<file path="src/rtl/lfsr_rng_gen_pkg.sv">
// lfsr_pkg: shared types and constants for the LFSR random-number generator.
//   gather_state_e  : word-gathering FSM states (COLLECT, FULL)
//   TAPS_W*         : primitive Fibonacci feedback masks for common widths
package lfsr_pkg;

  typedef enum logic {
    COLLECT = 1'b0,  // shifting feedback bits into the collector
    FULL    = 1'b1   // collector holds a finished word waiting for the output reg
  } gather_state_e;

  // Maximal-length feedback masks, fb = ^(state & TAPS).
  localparam logic [3:0]  TAPS_W4  = 4'hC;
  localparam logic [7:0]  TAPS_W8  = 8'hB8;
  localparam logic [15:0] TAPS_W16 = 16'hB400;
  localparam logic [31:0] TAPS_W32 = 32'h8020_0003;

endpackage

</file>
<file path="src/rtl/lfsr_rng_gen_if.sv">
// lfsr_rng_gen_if: valid/ready stream carrying gathered random words.
//   rnd_data  : OUT_BITS-wide random word
//   rnd_valid : rnd_data holds an unconsumed word
//   rnd_ready : consumer accepts the word when rnd_valid && rnd_ready
// master = producer (the generator), slave = consumer.
interface lfsr_rng_gen_if #(
  parameter int OUT_BITS = 4
);
  logic [OUT_BITS-1:0] rnd_data;
  logic                rnd_valid;
  logic                rnd_ready;

  modport master (output rnd_data, output rnd_valid, input  rnd_ready);
  modport slave  (input  rnd_data, input  rnd_valid, output rnd_ready);
endinterface

</file>
<file path="src/rtl/lfsr_rng_gen_onehot_dec.sv">
// lfsr_onehot_dec: combinational binary-to-one-hot decoder.
//   sel    in  SEL_BITS       index to decode
//   onehot out 2**SEL_BITS    1 << sel
module lfsr_onehot_dec #(
  parameter int SEL_BITS = 3
) (
  input  logic [SEL_BITS-1:0]      sel,
  output logic [2**SEL_BITS-1:0]   onehot
);
  always_comb begin
    onehot      = '0;
    onehot[sel] = 1'b1;
  end
endmodule

</file>
<file path="src/rtl/lfsr_rng_gen.sv">
// lfsr_rng_gen: parametrised Fibonacci LFSR random-number generator.
//   clk, reset      clock (rising edge), async active-high reset
//   enable          advance the LFSR one step per cycle
//   seed_load/seed  load a seed (zero is replaced by RESET_SEED); beats enable
//   lfsr_out        current LFSR state
//   rnd (master)    OUT_BITS-wide words of gathered feedback bits, valid/ready
//   onehot_out      1 << state[SEL_BITS-1:0]
//   seed_rejected   one-cycle pulse when a zero seed was substituted
// Legal ranges: WIDTH 3..32, OUT_BITS 2..WIDTH, SEL_BITS <= WIDTH,
// RESET_SEED nonzero.
module lfsr_rng_gen
  import lfsr_pkg::*;
#(
  parameter int               WIDTH      = 4,
  parameter logic [WIDTH-1:0] TAPS       = TAPS_W4,
  parameter logic [WIDTH-1:0] RESET_SEED = 4'h1,
  parameter int               OUT_BITS   = 4,
  parameter int               SEL_BITS   = 3
) (
  input  logic                   clk,
  input  logic                   reset,
  input  logic                   enable,
  input  logic                   seed_load,
  input  logic [WIDTH-1:0]       seed,
  output logic [WIDTH-1:0]       lfsr_out,
  lfsr_rng_gen_if.master         rnd,
  output logic [2**SEL_BITS-1:0] onehot_out,
  output logic                   seed_rejected
);

  localparam int            CW   = $clog2(OUT_BITS);
  localparam logic [CW-1:0] LAST = CW'(OUT_BITS - 1);

  logic [WIDTH-1:0]    state;
  logic                fb;
  logic                step;
  logic                out_free;
  logic [OUT_BITS-1:0] col;
  logic [OUT_BITS-1:0] word;
  logic [CW-1:0]       count;
  gather_state_e       fsm;
  logic [OUT_BITS-1:0] rnd_data_q;
  logic                rnd_valid_q;

  assign fb       = ^(state & TAPS);
  assign step     = enable && !seed_load;
  // Output register can take a new word this edge: empty or being drained.
  assign out_free = !rnd_valid_q || rnd.rnd_ready;
  // Collector after shifting in this cycle's feedback bit; first bit lands at MSB.
  assign word     = {col[OUT_BITS-2:0], fb};

  // LFSR state and seed handling. Loads never leave the state at zero.
  always_ff @(posedge clk or posedge reset) begin
    if (reset) begin
      state         <= RESET_SEED;
      seed_rejected <= 1'b0;
    end else if (seed_load) begin
      state         <= (seed == '0) ? RESET_SEED : seed;
      seed_rejected <= (seed == '0);
    end else begin
      seed_rejected <= 1'b0;
      if (enable) state <= {state[WIDTH-2:0], fb};
    end
  end

  // Word-gathering FSM with one word of buffering in the collector (FULL).
  always_ff @(posedge clk or posedge reset) begin
    if (reset) begin
      fsm         <= COLLECT;
      col         <= '0;
      count       <= '0;
      rnd_data_q  <= '0;
      rnd_valid_q <= 1'b0;
    end else if (seed_load) begin
      // Seed load restarts gathering and drops any pending word.
      fsm         <= COLLECT;
      col         <= '0;
      count       <= '0;
      rnd_valid_q <= 1'b0;
    end else begin
      // Drained with nothing new: later assignments below override this.
      if (rnd_valid_q && rnd.rnd_ready) rnd_valid_q <= 1'b0;
      case (fsm)
        COLLECT: begin
          if (step) begin
            if (count == LAST) begin
              count <= '0;
              if (out_free) begin
                rnd_data_q  <= word;
                rnd_valid_q <= 1'b1;
                col         <= '0;
              end else begin
                col <= word;
                fsm <= FULL;
              end
            end else begin
              col   <= word;
              count <= count + 1'b1;
            end
          end
        end
        FULL: begin
          // Bits produced by LFSR steps here are not gathered.
          if (out_free) begin
            rnd_data_q  <= col;
            rnd_valid_q <= 1'b1;
            col         <= '0;
            count       <= '0;
            fsm         <= COLLECT;
          end
        end
        default: fsm <= COLLECT;
      endcase
    end
  end

  assign lfsr_out      = state;
  assign rnd.rnd_data  = rnd_data_q;
  assign rnd.rnd_valid = rnd_valid_q;

  lfsr_onehot_dec #(.SEL_BITS(SEL_BITS)) u_dec (
    .sel    (state[SEL_BITS-1:0]),
    .onehot (onehot_out)
  );

endmodule

</file>
<file path="src/flat_wrapper.sv">
// flat-port wrapper written by rule: the top's interface ports become plain ports
module lfsr_rng_gen_flat import lfsr_pkg::*;
#(
  parameter int               WIDTH      = 4,
  parameter logic [WIDTH-1:0] TAPS       = TAPS_W4,
  parameter logic [WIDTH-1:0] RESET_SEED = 4'h1,
  parameter int               OUT_BITS   = 4,
  parameter int               SEL_BITS   = 3
)
  (clk, reset, enable, seed_load, seed, lfsr_out, onehot_out, seed_rejected, rnd_rnd_data, rnd_rnd_valid, rnd_rnd_ready);
  lfsr_rng_gen_if #(.OUT_BITS(OUT_BITS)) rnd_i ();
  input  logic clk;
  input  logic reset;
  input  logic enable;
  input  logic seed_load;
  input  logic [WIDTH-1:0] seed;
  output logic [WIDTH-1:0] lfsr_out;
  output logic [2**SEL_BITS-1:0] onehot_out;
  output logic seed_rejected;
  output wire logic [$bits(rnd_i.rnd_data)-1:0] rnd_rnd_data;
  output wire logic [$bits(rnd_i.rnd_valid)-1:0] rnd_rnd_valid;
  input wire logic [$bits(rnd_i.rnd_ready)-1:0] rnd_rnd_ready;
  assign rnd_rnd_data = rnd_i.rnd_data;
  assign rnd_rnd_valid = rnd_i.rnd_valid;
  assign rnd_i.rnd_ready = rnd_rnd_ready;
  lfsr_rng_gen #(.WIDTH(WIDTH), .TAPS(TAPS), .RESET_SEED(RESET_SEED), .OUT_BITS(OUT_BITS), .SEL_BITS(SEL_BITS)) u_core (.clk(clk), .reset(reset), .enable(enable), .seed_load(seed_load), .seed(seed), .lfsr_out(lfsr_out), .rnd(rnd_i), .onehot_out(onehot_out), .seed_rejected(seed_rejected));
endmodule
</file>
<file path="config.mk">
export PLATFORM = asap7
export DESIGN_NAME = lfsr_rng_gen_flat
export DESIGN_NICKNAME = d
export VERILOG_FILES = /design/src/rtl/lfsr_rng_gen_pkg.sv /design/src/rtl/lfsr_rng_gen_if.sv /design/src/rtl/lfsr_rng_gen_onehot_dec.sv /design/src/rtl/lfsr_rng_gen.sv /design/src/flat_wrapper.sv
export SDC_FILE = /design/constraint.sdc
export NUM_CORES = 1
export LEC_CHECK = 0
export BUFFER_PORTS_ARGS = -buffer_cell BUFx2_ASAP7_75t_R
export CAP_MARGIN = 20
export CORE_UTILIZATION = 55
export CORNER = BC
export CTS_BUF_LIST = BUFx4_ASAP7_75t_R BUFx8_ASAP7_75t_R
export DETAILED_ROUTE_END_ITERATION = 16
export PLACE_DENSITY_LB_ADDON = 0.05
export RECOVER_POWER = 100
export SLEW_MARGIN = 25
export SYNTH_ARGS = -nofsm -noshare
export SYNTH_HDL_FRONTEND = slang
export SYNTH_SLANG_ARGS = --single-unit
</file>
<file path="constraint.sdc">
# times in ps, capacitances in fF
create_clock -name clk -period 170 [get_ports clk]
set_input_delay 8.5 -clock clk [delete_from_list [all_inputs] [get_ports clk]]
set_output_delay 8.5 -clock clk [all_outputs]
set_load 2 [all_outputs]
</file>
# --- Yosys cells after proc, flatten, opt, wreduce, memory -nomap -nowiden ---
# Index checks and enable logic that the tools add are counted.
totals:
  regBits: 17
  rom_bits: 0
  mem_count: 0
  inputBits: 9
  latchBits: 0
  wordCells: 63
  ramBits: 0
  out_inout_bits: 18
classes:
  n_mux: 33
  n_eq_ne: 7
  order_cmp: 2
  div: 0
  n_reduce_logical: 11
  shifts: 0
  multipliers: 0
  n_bitwise: 2
  n_addsub: 1
op_table:
  columns: ["cell", "count"]
  rows:
  - ["4-bit 2-to-1 mux", 12]
  - ["4-bit one-hot mux with 2 select lines", 2]
  - ["1-bit 2-to-1 mux", 11]
  - ["2-bit 2-to-1 mux", 4]
  - ["2-bit by 1-bit inequality test with 1-bit output, second input constant", 4]
  - ["3-bit by 2-bit inequality test with 1-bit output, second input constant", 2]
  - ["5-bit AND reduction", 1]
  - ["4-bit logical NOT", 1]
  - ["3-bit by 4-bit < comparator with 1-bit output, second input constant", 1]
  - ["1-bit one-hot mux with 2 select lines", 2]
  - ["2-bit one-hot mux with 2 select lines", 1]
  - ["4-bit XOR reduction", 1]
  - ["1-bit demux with 3-bit select", 1]
  - ["3-bit by 1-bit >= comparator with 1-bit output, second input constant", 1]
  - ["1-bit logical AND", 3]
  - ["2-bit by 1-bit adder with 2-bit output, second input constant", 1]
  - ["2-bit equality test, second input constant", 1]
  - ["1-bit logical NOT", 2]
  - ["1-bit NOT", 2]
  - ["2-bit AND reduction", 1]
  - ["2-bit nonzero test", 1]
  - ["1-bit logical OR", 1]

# --- Depth between registers and ports, before layout ---
# Gate-level depths: netlist (run 1).
logic_depth:
  word_depth: 7
  mapped_depth: 5
  depth_no_buf: 4

# --- Cells and area by module ---
# Synthesis (run 1) repeated with hierarchy kept, for this count alone.
hier_totals:
  hier_cells: 114
  hier_area_um2: 14.828
modules_own_cells:
  columns: ["module", "seq_area_each_um2", "area_per_inst_um2", "cells_each", "n_inst"]
  rows:
  - ["lfsr_rng_gen", 6.444, 13.691, 102, 1]
  - ["lfsr_onehot_dec", 0.000, 1.137, 12, 1]

# --- Worst setup path after synthesis (run 1) ---
# Ideal clock, no wire load.
synth_timing:
  kind: "reg-to-reg"
  start: "reg u_core.fsm"
  end: "reg u_core.rnd_data_q[0] (netlist: u_core.rnd.rnd_data[0])"
  arrival_time_ps: 134.5
  n_path_buf: 1
  path_stages_with_launch: 6
  required_ps: 154.7
  slack_ps: 20.3
  period_less_slack_ps: 149.7
  setup_ps: 15.3
  cell_sequence: "DFFASRHQNx1 > BUFx6f > OR2x2 > OA31x2 > OR4x1 > OAI21x1"
synth_via:
  elab_chain_cells: 3
  elab_cells_between_ends: 7
  cone_classes: "eq/ne: 4; mux: 1; bitwise: 1; reduce/logical: 1"
synth_lines:
  columns: ["element", "line_no", "rtl"]
  rows:
  - ["from (decl)", "lfsr_rng_gen.sv:41", "gather_state_e fsm;"]
  - ["from (signal assigned)", "lfsr_rng_gen.sv:69", "fsm <= COLLECT;"]
  - ["from (signal assigned)", "lfsr_rng_gen.sv:76", "fsm <= COLLECT;"]
  - ["from (signal assigned)", "lfsr_rng_gen.sv:94", "fsm <= FULL;"]
  - ["1-bit NOT", "lfsr_rng_gen.sv:83", "case (fsm)"]
  - ["2-bit by 1-bit inequality test with 1-bit output (no line)", null, null]
  - ["5-bit AND reduction (no line)", null, null]
  - ["to (signal assigned)", "lfsr_rng_gen.sv:89", "rnd_data_q <= word;"]
  - ["to (signal assigned)", "lfsr_rng_gen.sv:105", "rnd_data_q <= col;"]
  - ["to (decl)", "lfsr_rng_gen.sv:42", "logic [OUT_BITS-1:0] rnd_data_q;"]
# Parallel ways exist; a longest one is shown, timed or not.
# A chain may end at the register's enable or synchronous reset.

# --- Final worst setup path (run 1) ---
layout_timing:
  start: "reg u_core.state[0] (netlist: u_core.lfsr_out[0])"
  end: "out onehot_out[1]"
layout_via:
  elab_chain_cells: 4
  elab_cells_between_ends: 5
  cone_classes: "order compare: 2; mux: 2; reduce/logical: 1"
layout_lines:
  columns: ["element", "line_no", "rtl"]
  rows:
  - ["from (decl)", "lfsr_rng_gen.sv:34", "logic [WIDTH-1:0] state;"]
  - ["from (signal assigned)", "lfsr_rng_gen.sv:58", "state <= (seed == '0) ? RESET_SEED : seed;"]
  - ["from (signal assigned)", "lfsr_rng_gen.sv:62", "if (enable) state <= {state[WIDTH-2:0], fb};"]
  - ["3-bit by 4-bit < comparator with 1-bit output (not written as such) / 3-bit by 1-bit >= comparator with 1-bit output (equally long branches)", "lfsr_rng_gen_onehot_dec.sv:12", "onehot[sel] = 1'b1;"]
  - ["1-bit logical AND (not written as such)", "lfsr_rng_gen_onehot_dec.sv:12", null]
  - ["1-bit 2-to-1 mux (not written as such)", "lfsr_rng_gen_onehot_dec.sv:12", null]
  - ["1-bit demux with 3-bit select *", "lfsr_rng_gen_onehot_dec.sv:12", null]
  - ["to (decl)", "flat_wrapper.sv:18", "output logic [2**SEL_BITS-1:0] onehot_out;"]
# Every way passes the cells marked *; elsewhere a longest branch is shown, timed or not.

==> results of run 1 <==
==> how the worst max path moves through the flow <==
stage | from | to | slack [ps] | cells past startpoint
after floorplan | u_core.fsm | u_core.rnd.rnd_data[0] | 20 | 5
after global placement | u_core.fsm | u_core.rnd.rnd_data[0] | 14 | 4
after detailed placement | u_core.fsm | u_core.rnd.rnd_data[0] | 11 | 4
after CTS | u_core.lfsr_out[2] | onehot_out[5] | 3 | 4
after global routing | u_core.lfsr_out[0] | onehot_out[1] | 0.04 | 3
final | u_core.lfsr_out[0] | onehot_out[1] | 3 | 3
==> layout by cell type, fill, tap and decap left out <==
master       instances
AND3x1               8
NOR2x1               6
OA21x2               2
OR2x2                4
AO21x1              10
NAND2x1              4
INVx2                1
OA31x2               1
BUFx3                3
OR5x1                4
INVx1               16
XNOR2x2              1
OA211x2              3
AO32x1               1
TIEHIx1             17
OAI21x1              9
OR3x1                5
AND2x2               5
OR4x1                2
DFFASRHQNx1         17
BUFx4                4
AND4x1               1
BUFx2               41
==> timing repair <==
item,CTS,global route
hold buffers,14,0
setup buffers,0,1
hold endpoints to repair,23,0
endpoints found under the setup margin,0,3
==> power by group <==
part / switching, W / internal (W)
sequential: 0.0000196 / 0.000136
clock: 0.0000481 / 0.0000562
combinational: 0.0000606 / 0.0000615
total: 0.000128 / 0.000254
==> routing by layer <==
| layer | part of all wire (%) | routed length [um] |
|---|---|---|
| M2 | 32 | 93 |
| M5 | 5.9 | 17 |
| M7 | 0 | 0 |
| M3 | 49 | 142 |
| M4 | 12 | 34 |
| M6 | 0 | 0 |
==> logic make-up (layout without fill, tap and decap cells) <==
| logic type | count (synthesis) | in the layout | share of synthesized area, % |
|---|---|---|---|
| other | 1 | 17 | 0.304 |
| flip-flops | 17 | 17 | 44.8 |
| AND/OR/NAND/NOR | 39 | 39 | 24.8 |
| AO/OA/AOI/OAI | 26 | 26 | 19.6 |
| XOR/XNOR | 1 | 1 | 1.12 |
| buffers and inverters | 23 | 65 | 9.33 |
==> cell type report <==
cell class | count | area share [%]
repair buffers | 44 | 16.9
well taps | 36 | 5.47
multi-input cells | 66 | 34.1
flip-flops and latches | 17 | 33.6
tie cells | 17 | 3.87
inverters | 17 | 3.95
clock buffers | 4 | 2.13
==> state kept, by name (all words and copies together) (netlist names) <==
| signal | cells |
|---|---|
| u_core.col | 4 |
| u_core.lfsr_out | 4 |
| u_core.rnd.rnd_data | 4 |
| u_core.count | 2 |
| u_core.fsm | 1 |
| u_core.rnd.rnd_valid | 1 |
| u_core.seed_rejected | 1 |
==> critical path, stage by stage (launching register included) <==
cell	delay (ps)
DFFASRHQNx1	58
INVx1	24
AND3x1	22
BUFx2	16
==> per-stage QoR <==
| stage | total power [W] | std cells | setup slack, ps | util, % |
|---|---|---|---|---|
| 2_1_floorplan | 0.000239 | 123 | 20.3 | - |
| 3_3_place_gp | 0.000272 | 182 | 13.6 | 71.7 |
| 3_5_place_dp | 0.000274 | 182 | 11.4 | 71.7 |
| 4_1_cts | 0.000383 | 200 | 3.08 | 77.5 |
| 5_1_grt | 0.000395 | 201 | 0.0400 | 77.8 |
| 6_report | 0.000382 | 201 | 3.16 | 77.8 |
==> flow_summary.yaml, run 1 <==
status:
  status: "completed"
hold_path:
  hold_path_class: "in -> async"
logic_synthesis:
  yosysTopAreaCellShare_pct: 44.8
  yosysWarnings: 1
  post_synth.cell_area_avg_um2: 0.134
  synth_cell_types: 22
  yosysTopAreaCell: "DFFASRHQNx1"
  yosysMostFrequentCell: "DFFASRHQNx1"
  synth_area_leaders: "DFFASRHQNx1, OAI21x1, AO21x1"
  synth_area_um2: 14.4
  synth_top_flop_cell: "DFFASRHQNx1"
  synth-async-reset-ratio_pct: 100
  ys_seq_area_share_pct: 44.8
  netlist_top_cells_count: "DFFASRHQNx1, INVx1, AO21x1, OAI21x1, AND3x1"
  syn_inst: 107
  ys_ff_latch: 17
die:
  coreArea_um2: 24.7
  dieWidth_um: 7.11
  io_pins: 27
  rows: 18
  start_util_pct: 58.3
  die_area_um2: 50.6
  die_h_um: 7.11
clock_tree:
  cts_buffer_depth: 2
  cts_buffers: 3
  cts_tree: "done"
  clk_pin_slew_ps: 14
  cts_root_buf: "BUFx4"
  cts.htree.levels: 1
  cts_num_sinks: 17
  cts_resized: 0
  insertion_delay_ps: 38
timing:
  timing.fmax_mhz: 5990
  worst_pin_slew_ps: 106
  rsz0062_at_grt: "no"
  max_slew_margin_pct: 66.9
  setup_tns_ps: 0
  final_max_slew_viol_count: 0
  setup_viol_count_final: 0
  min_period_ps: 167
  fin_crit_sh_pct: 98.1
  finalHoldViolCount: 0
  finClkSkew_ps: 1.69
  fin_hold_ws_ps: 4.44
pwr:
  vdd_drop_max_v: 0.00812
  power_leakage_nw: 9.20
  powerDensity_nw_per_um2: 19900
global_route:
  grt_overflow: 0
  m2_usage_pct: 15.4
  grt_pass1_wl_um: 482
  gr-usage-m3_pct: 15.5
  grt_pass1_vias: 1122
  grtUsageTotal_pct: 7.47
  m4_usage_pct: 2.25
  grt.busiest_layer: "M3"
  grt_max_degree: 18
routing:
  drc: 0
  vias_per_cell: 5.89
  post_drt_wl_per_cell_um: 1.43
  dr.pass1.iters: 2
  final_antenna_net_count: 0
  vias: 1183
  wl_um: 287
  drt-initial-drc-count: 24
cells_and_area:
  multi_input_area_um2: 6.55
  antenna-diode-count: 0
  register_area_um2: 6.44
  drive_gt1_share_pct: 39.4
  num-nets-final: 175
  fillers: 132
  area_growth_pct: 33.6
  final_cell_area_um2: 19.2
worst_setup_path:
  cp-end-kind: "output pin"
  reg2reg_setup_slack_ps: 8
  cp_data_required_time_ps: 162
  r2r-end: "u_core.rnd.rnd_data[0]"
  critPathKind: "reg -> out"
  crit_arrival_ps: 158
  rr_startpoint: "u_core.fsm"
  cp_max_fo: 7
  r2r_cells: 4
  start_kind: "flop"
placement:
  io_buffers: 26
  gp_congestion: 0.499
  dpl.hpwl_um: 212
  placed_area_um2: 17.7
flow_run:
  maxCapViolations: 0
No activity file was read; power rests on OpenSTA's default activity.
==> run 2, diff against run 1 <==
==> constraint.sdc (replaced) <==
# times in ps, capacitances in fF
create_clock -name clk -period 170 [get_ports clk]
set_input_delay 34 -clock clk [delete_from_list [all_inputs] [get_ports clk]]
set_output_delay 34 -clock clk [all_outputs]
set_load 2 [all_outputs]
==> run 2 against run 1 <==
Non-clock buffer count shrank 8. Via count shrank 2.3%. The flow now finishes with violations (setup timing). Cell count shrank 4.0%. Clock power is essentially flat. Register-to-register slack lost 5 ps. First-iteration DRC count shrank 38%. Largest power group unchanged. Largest cell class unchanged. Sequential share of layout area grew 0.52 points. Cell area shrank 1.5%. Combinational power grew 6%.
==> flow_summary.yaml, run 2 (synthesized netlist as in run 1, its figures left out) <==
timing:
  worst_pin_slew_ps: 105
  final_max_slew_viol_count: 0
  timing.fmax_mhz: 5480
  min_period_ps: 183
  finClkSkew_ps: 1.73
  max_slew_margin_pct: 67.3
  rsz0062_at_grt: "yes"
  finalHoldViolCount: 0
  setup_tns_ps: -76.9
  fin_crit_sh_pct: 107
  final.setup.worst_slack_ps: -12.6
  setup_viol_count_final: 9
global_route:
  grtUsageTotal_pct: 7.47
  grt_max_degree: 18
  grt_pass1_vias: 1099
  grt_overflow: 0
  grt_pass1_wl_um: 482
clock_tree:
  cts_buffer_depth: 2
  insertion_delay_ps: 38
  cts_root_buf: "BUFx4"
  cts.htree.levels: 1
  cts_buffers: 3
  cts_num_sinks: 17
  cts_tree: "done"
  clk_pin_slew_ps: 14
  cts_hold_buf: 0
pwr:
  finalPower_w: 0.000386
  powerDensity_nw_per_um2: 20400
  power_leakage_nw: 9.23
  vdd_drop_max_v: 0.0124
die:
  start_util_pct: 58.3
  die_area_um2: 50.6
  coreArea_um2: 24.7
  rows: 18
  io_pins: 27
  die_h_um: 7.11
  dieWidth_um: 7.11
cells_and_area:
  fillers: 143
  area_growth_pct: 31.5
  layout_commonest_cell: "BUFx2"
  antenna-diode-count: 0
  num-nets-final: 167
  drive_gt1_share_pct: 37.6
  final_cell_mix: "BUFx2, DFFASRHQNx1, TIEHIx1, BUFx3, INVx1"
worst_setup_path:
  r2r_cells: 5
  cp_data_required_time_ps: 136
  critPathKind: "reg -> out"
  cp-end-kind: "output pin"
  crit_arrival_ps: 149
  cp_max_fo: 5
  start_kind: "flop"
hold_path:
  hold_path_class: "in -> reg"
  whs_path_depth: 2
routing:
  vias: 1156
  post_drt_wl_per_cell_um: 1.52
  drt-initial-drc-count: 15
  dr.pass1.iters: 2
  vias_per_cell: 5.99
  drc: 0
  final_antenna_net_count: 0
  wl_um: 293
placement:
  gp_congestion: 0.481
  dpl.hpwl_um: 217
  io_buffers: 26
flow_run:
  maxCapViolations: 0
status:
  violations: "setup timing"
  status: "finished with violations"
[run 2: changes by cell type in the layout (fill, tap and decap cells not counted)]
cell and change:
BUFx6f +1, INVx1 -2, BUFx2 -22, INVx2 +2, BUFx3 +13
[run 2: power breakdown]
group / switching, W / internal [W]
Combinational: 0.0000628 / 0.0000664
Clock: 0.0000455 / 0.0000561
Sequential: 0.0000187 / 0.000137
[run 2: layout make-up]
cell class / count / area, um^2 / share of cell area [%]
clock buffers: 4 / 0.408 / 2.16
repair buffers: 36 / 2.93 / 15.5
well taps: 36 / 1.05 / 5.55
tie cells: 17 / 0.744 / 3.93
multi-input cells: 66 / 6.55 / 34.6
inverters: 17 / 0.787 / 4.16
flip-flops and latches: 17 / 6.44 / 34.1
[run 2: metrics by stage]
stage	hold slack, ps	setup WS (ps)	cell area, um^2	cells	util, %
global placement	38.0	13.1	17.9	184	72.5
detailed placement	38.2	10.0	17.9	184	72.5
CTS	5.67	-12.6	18.8	191	76.3
global route	5.41	-15.9	18.9	193	76.7
finish	6.22	-12.6	18.9	193	76.7
floorplan	36.2	20.3	15.1	123	-
[run 2: worst max-delay path: stages (launching register included)]
cell and delay, ps:
DFFASRHQNx1 56, BUFx3 22, AND3x1 18, BUFx3 14
[run 2: final timing paths]
check                                        from  slack (ps)                endpoint
max                            u_core.lfsr_out[2]         -13           onehot_out[3]
min                                     seed_load           6    u_core.rnd.rnd_valid
max reg2reg                    u_core.lfsr_out[2]           3  u_core.rnd.rnd_data[0]
min reg2reg                u_core.rnd.rnd_data[1]          38  u_core.rnd.rnd_data[1]
max in group asynchronous                   reset         108      u_core.lfsr_out[0]
min in group asynchronous                   reset          20      u_core.lfsr_out[2]
[run 2: repair_timing]
item | 4_1_cts | 5_1_grt
gates resized for setup | 12 | 0
endpoints found under the setup margin | 8 | 9
setup buffers | 3 | 2
pin swaps | 3 | 1
[run 2: metal layers]
| layer | vias to the layer above | wire length, um | track usage (%) |
|---|---|---|---|
| M7 | - | 0 | 0 |
| M3 | 94 | 147 | 15.9 |
| M5 | 0 | 18 | 3.33 |
| M6 | 0 | 0 | 0 |
| M2 | 599 | 95 | 15.0 |
| M1 | 442 | - | - |
| M4 | 21 | 32 | 2.09 |
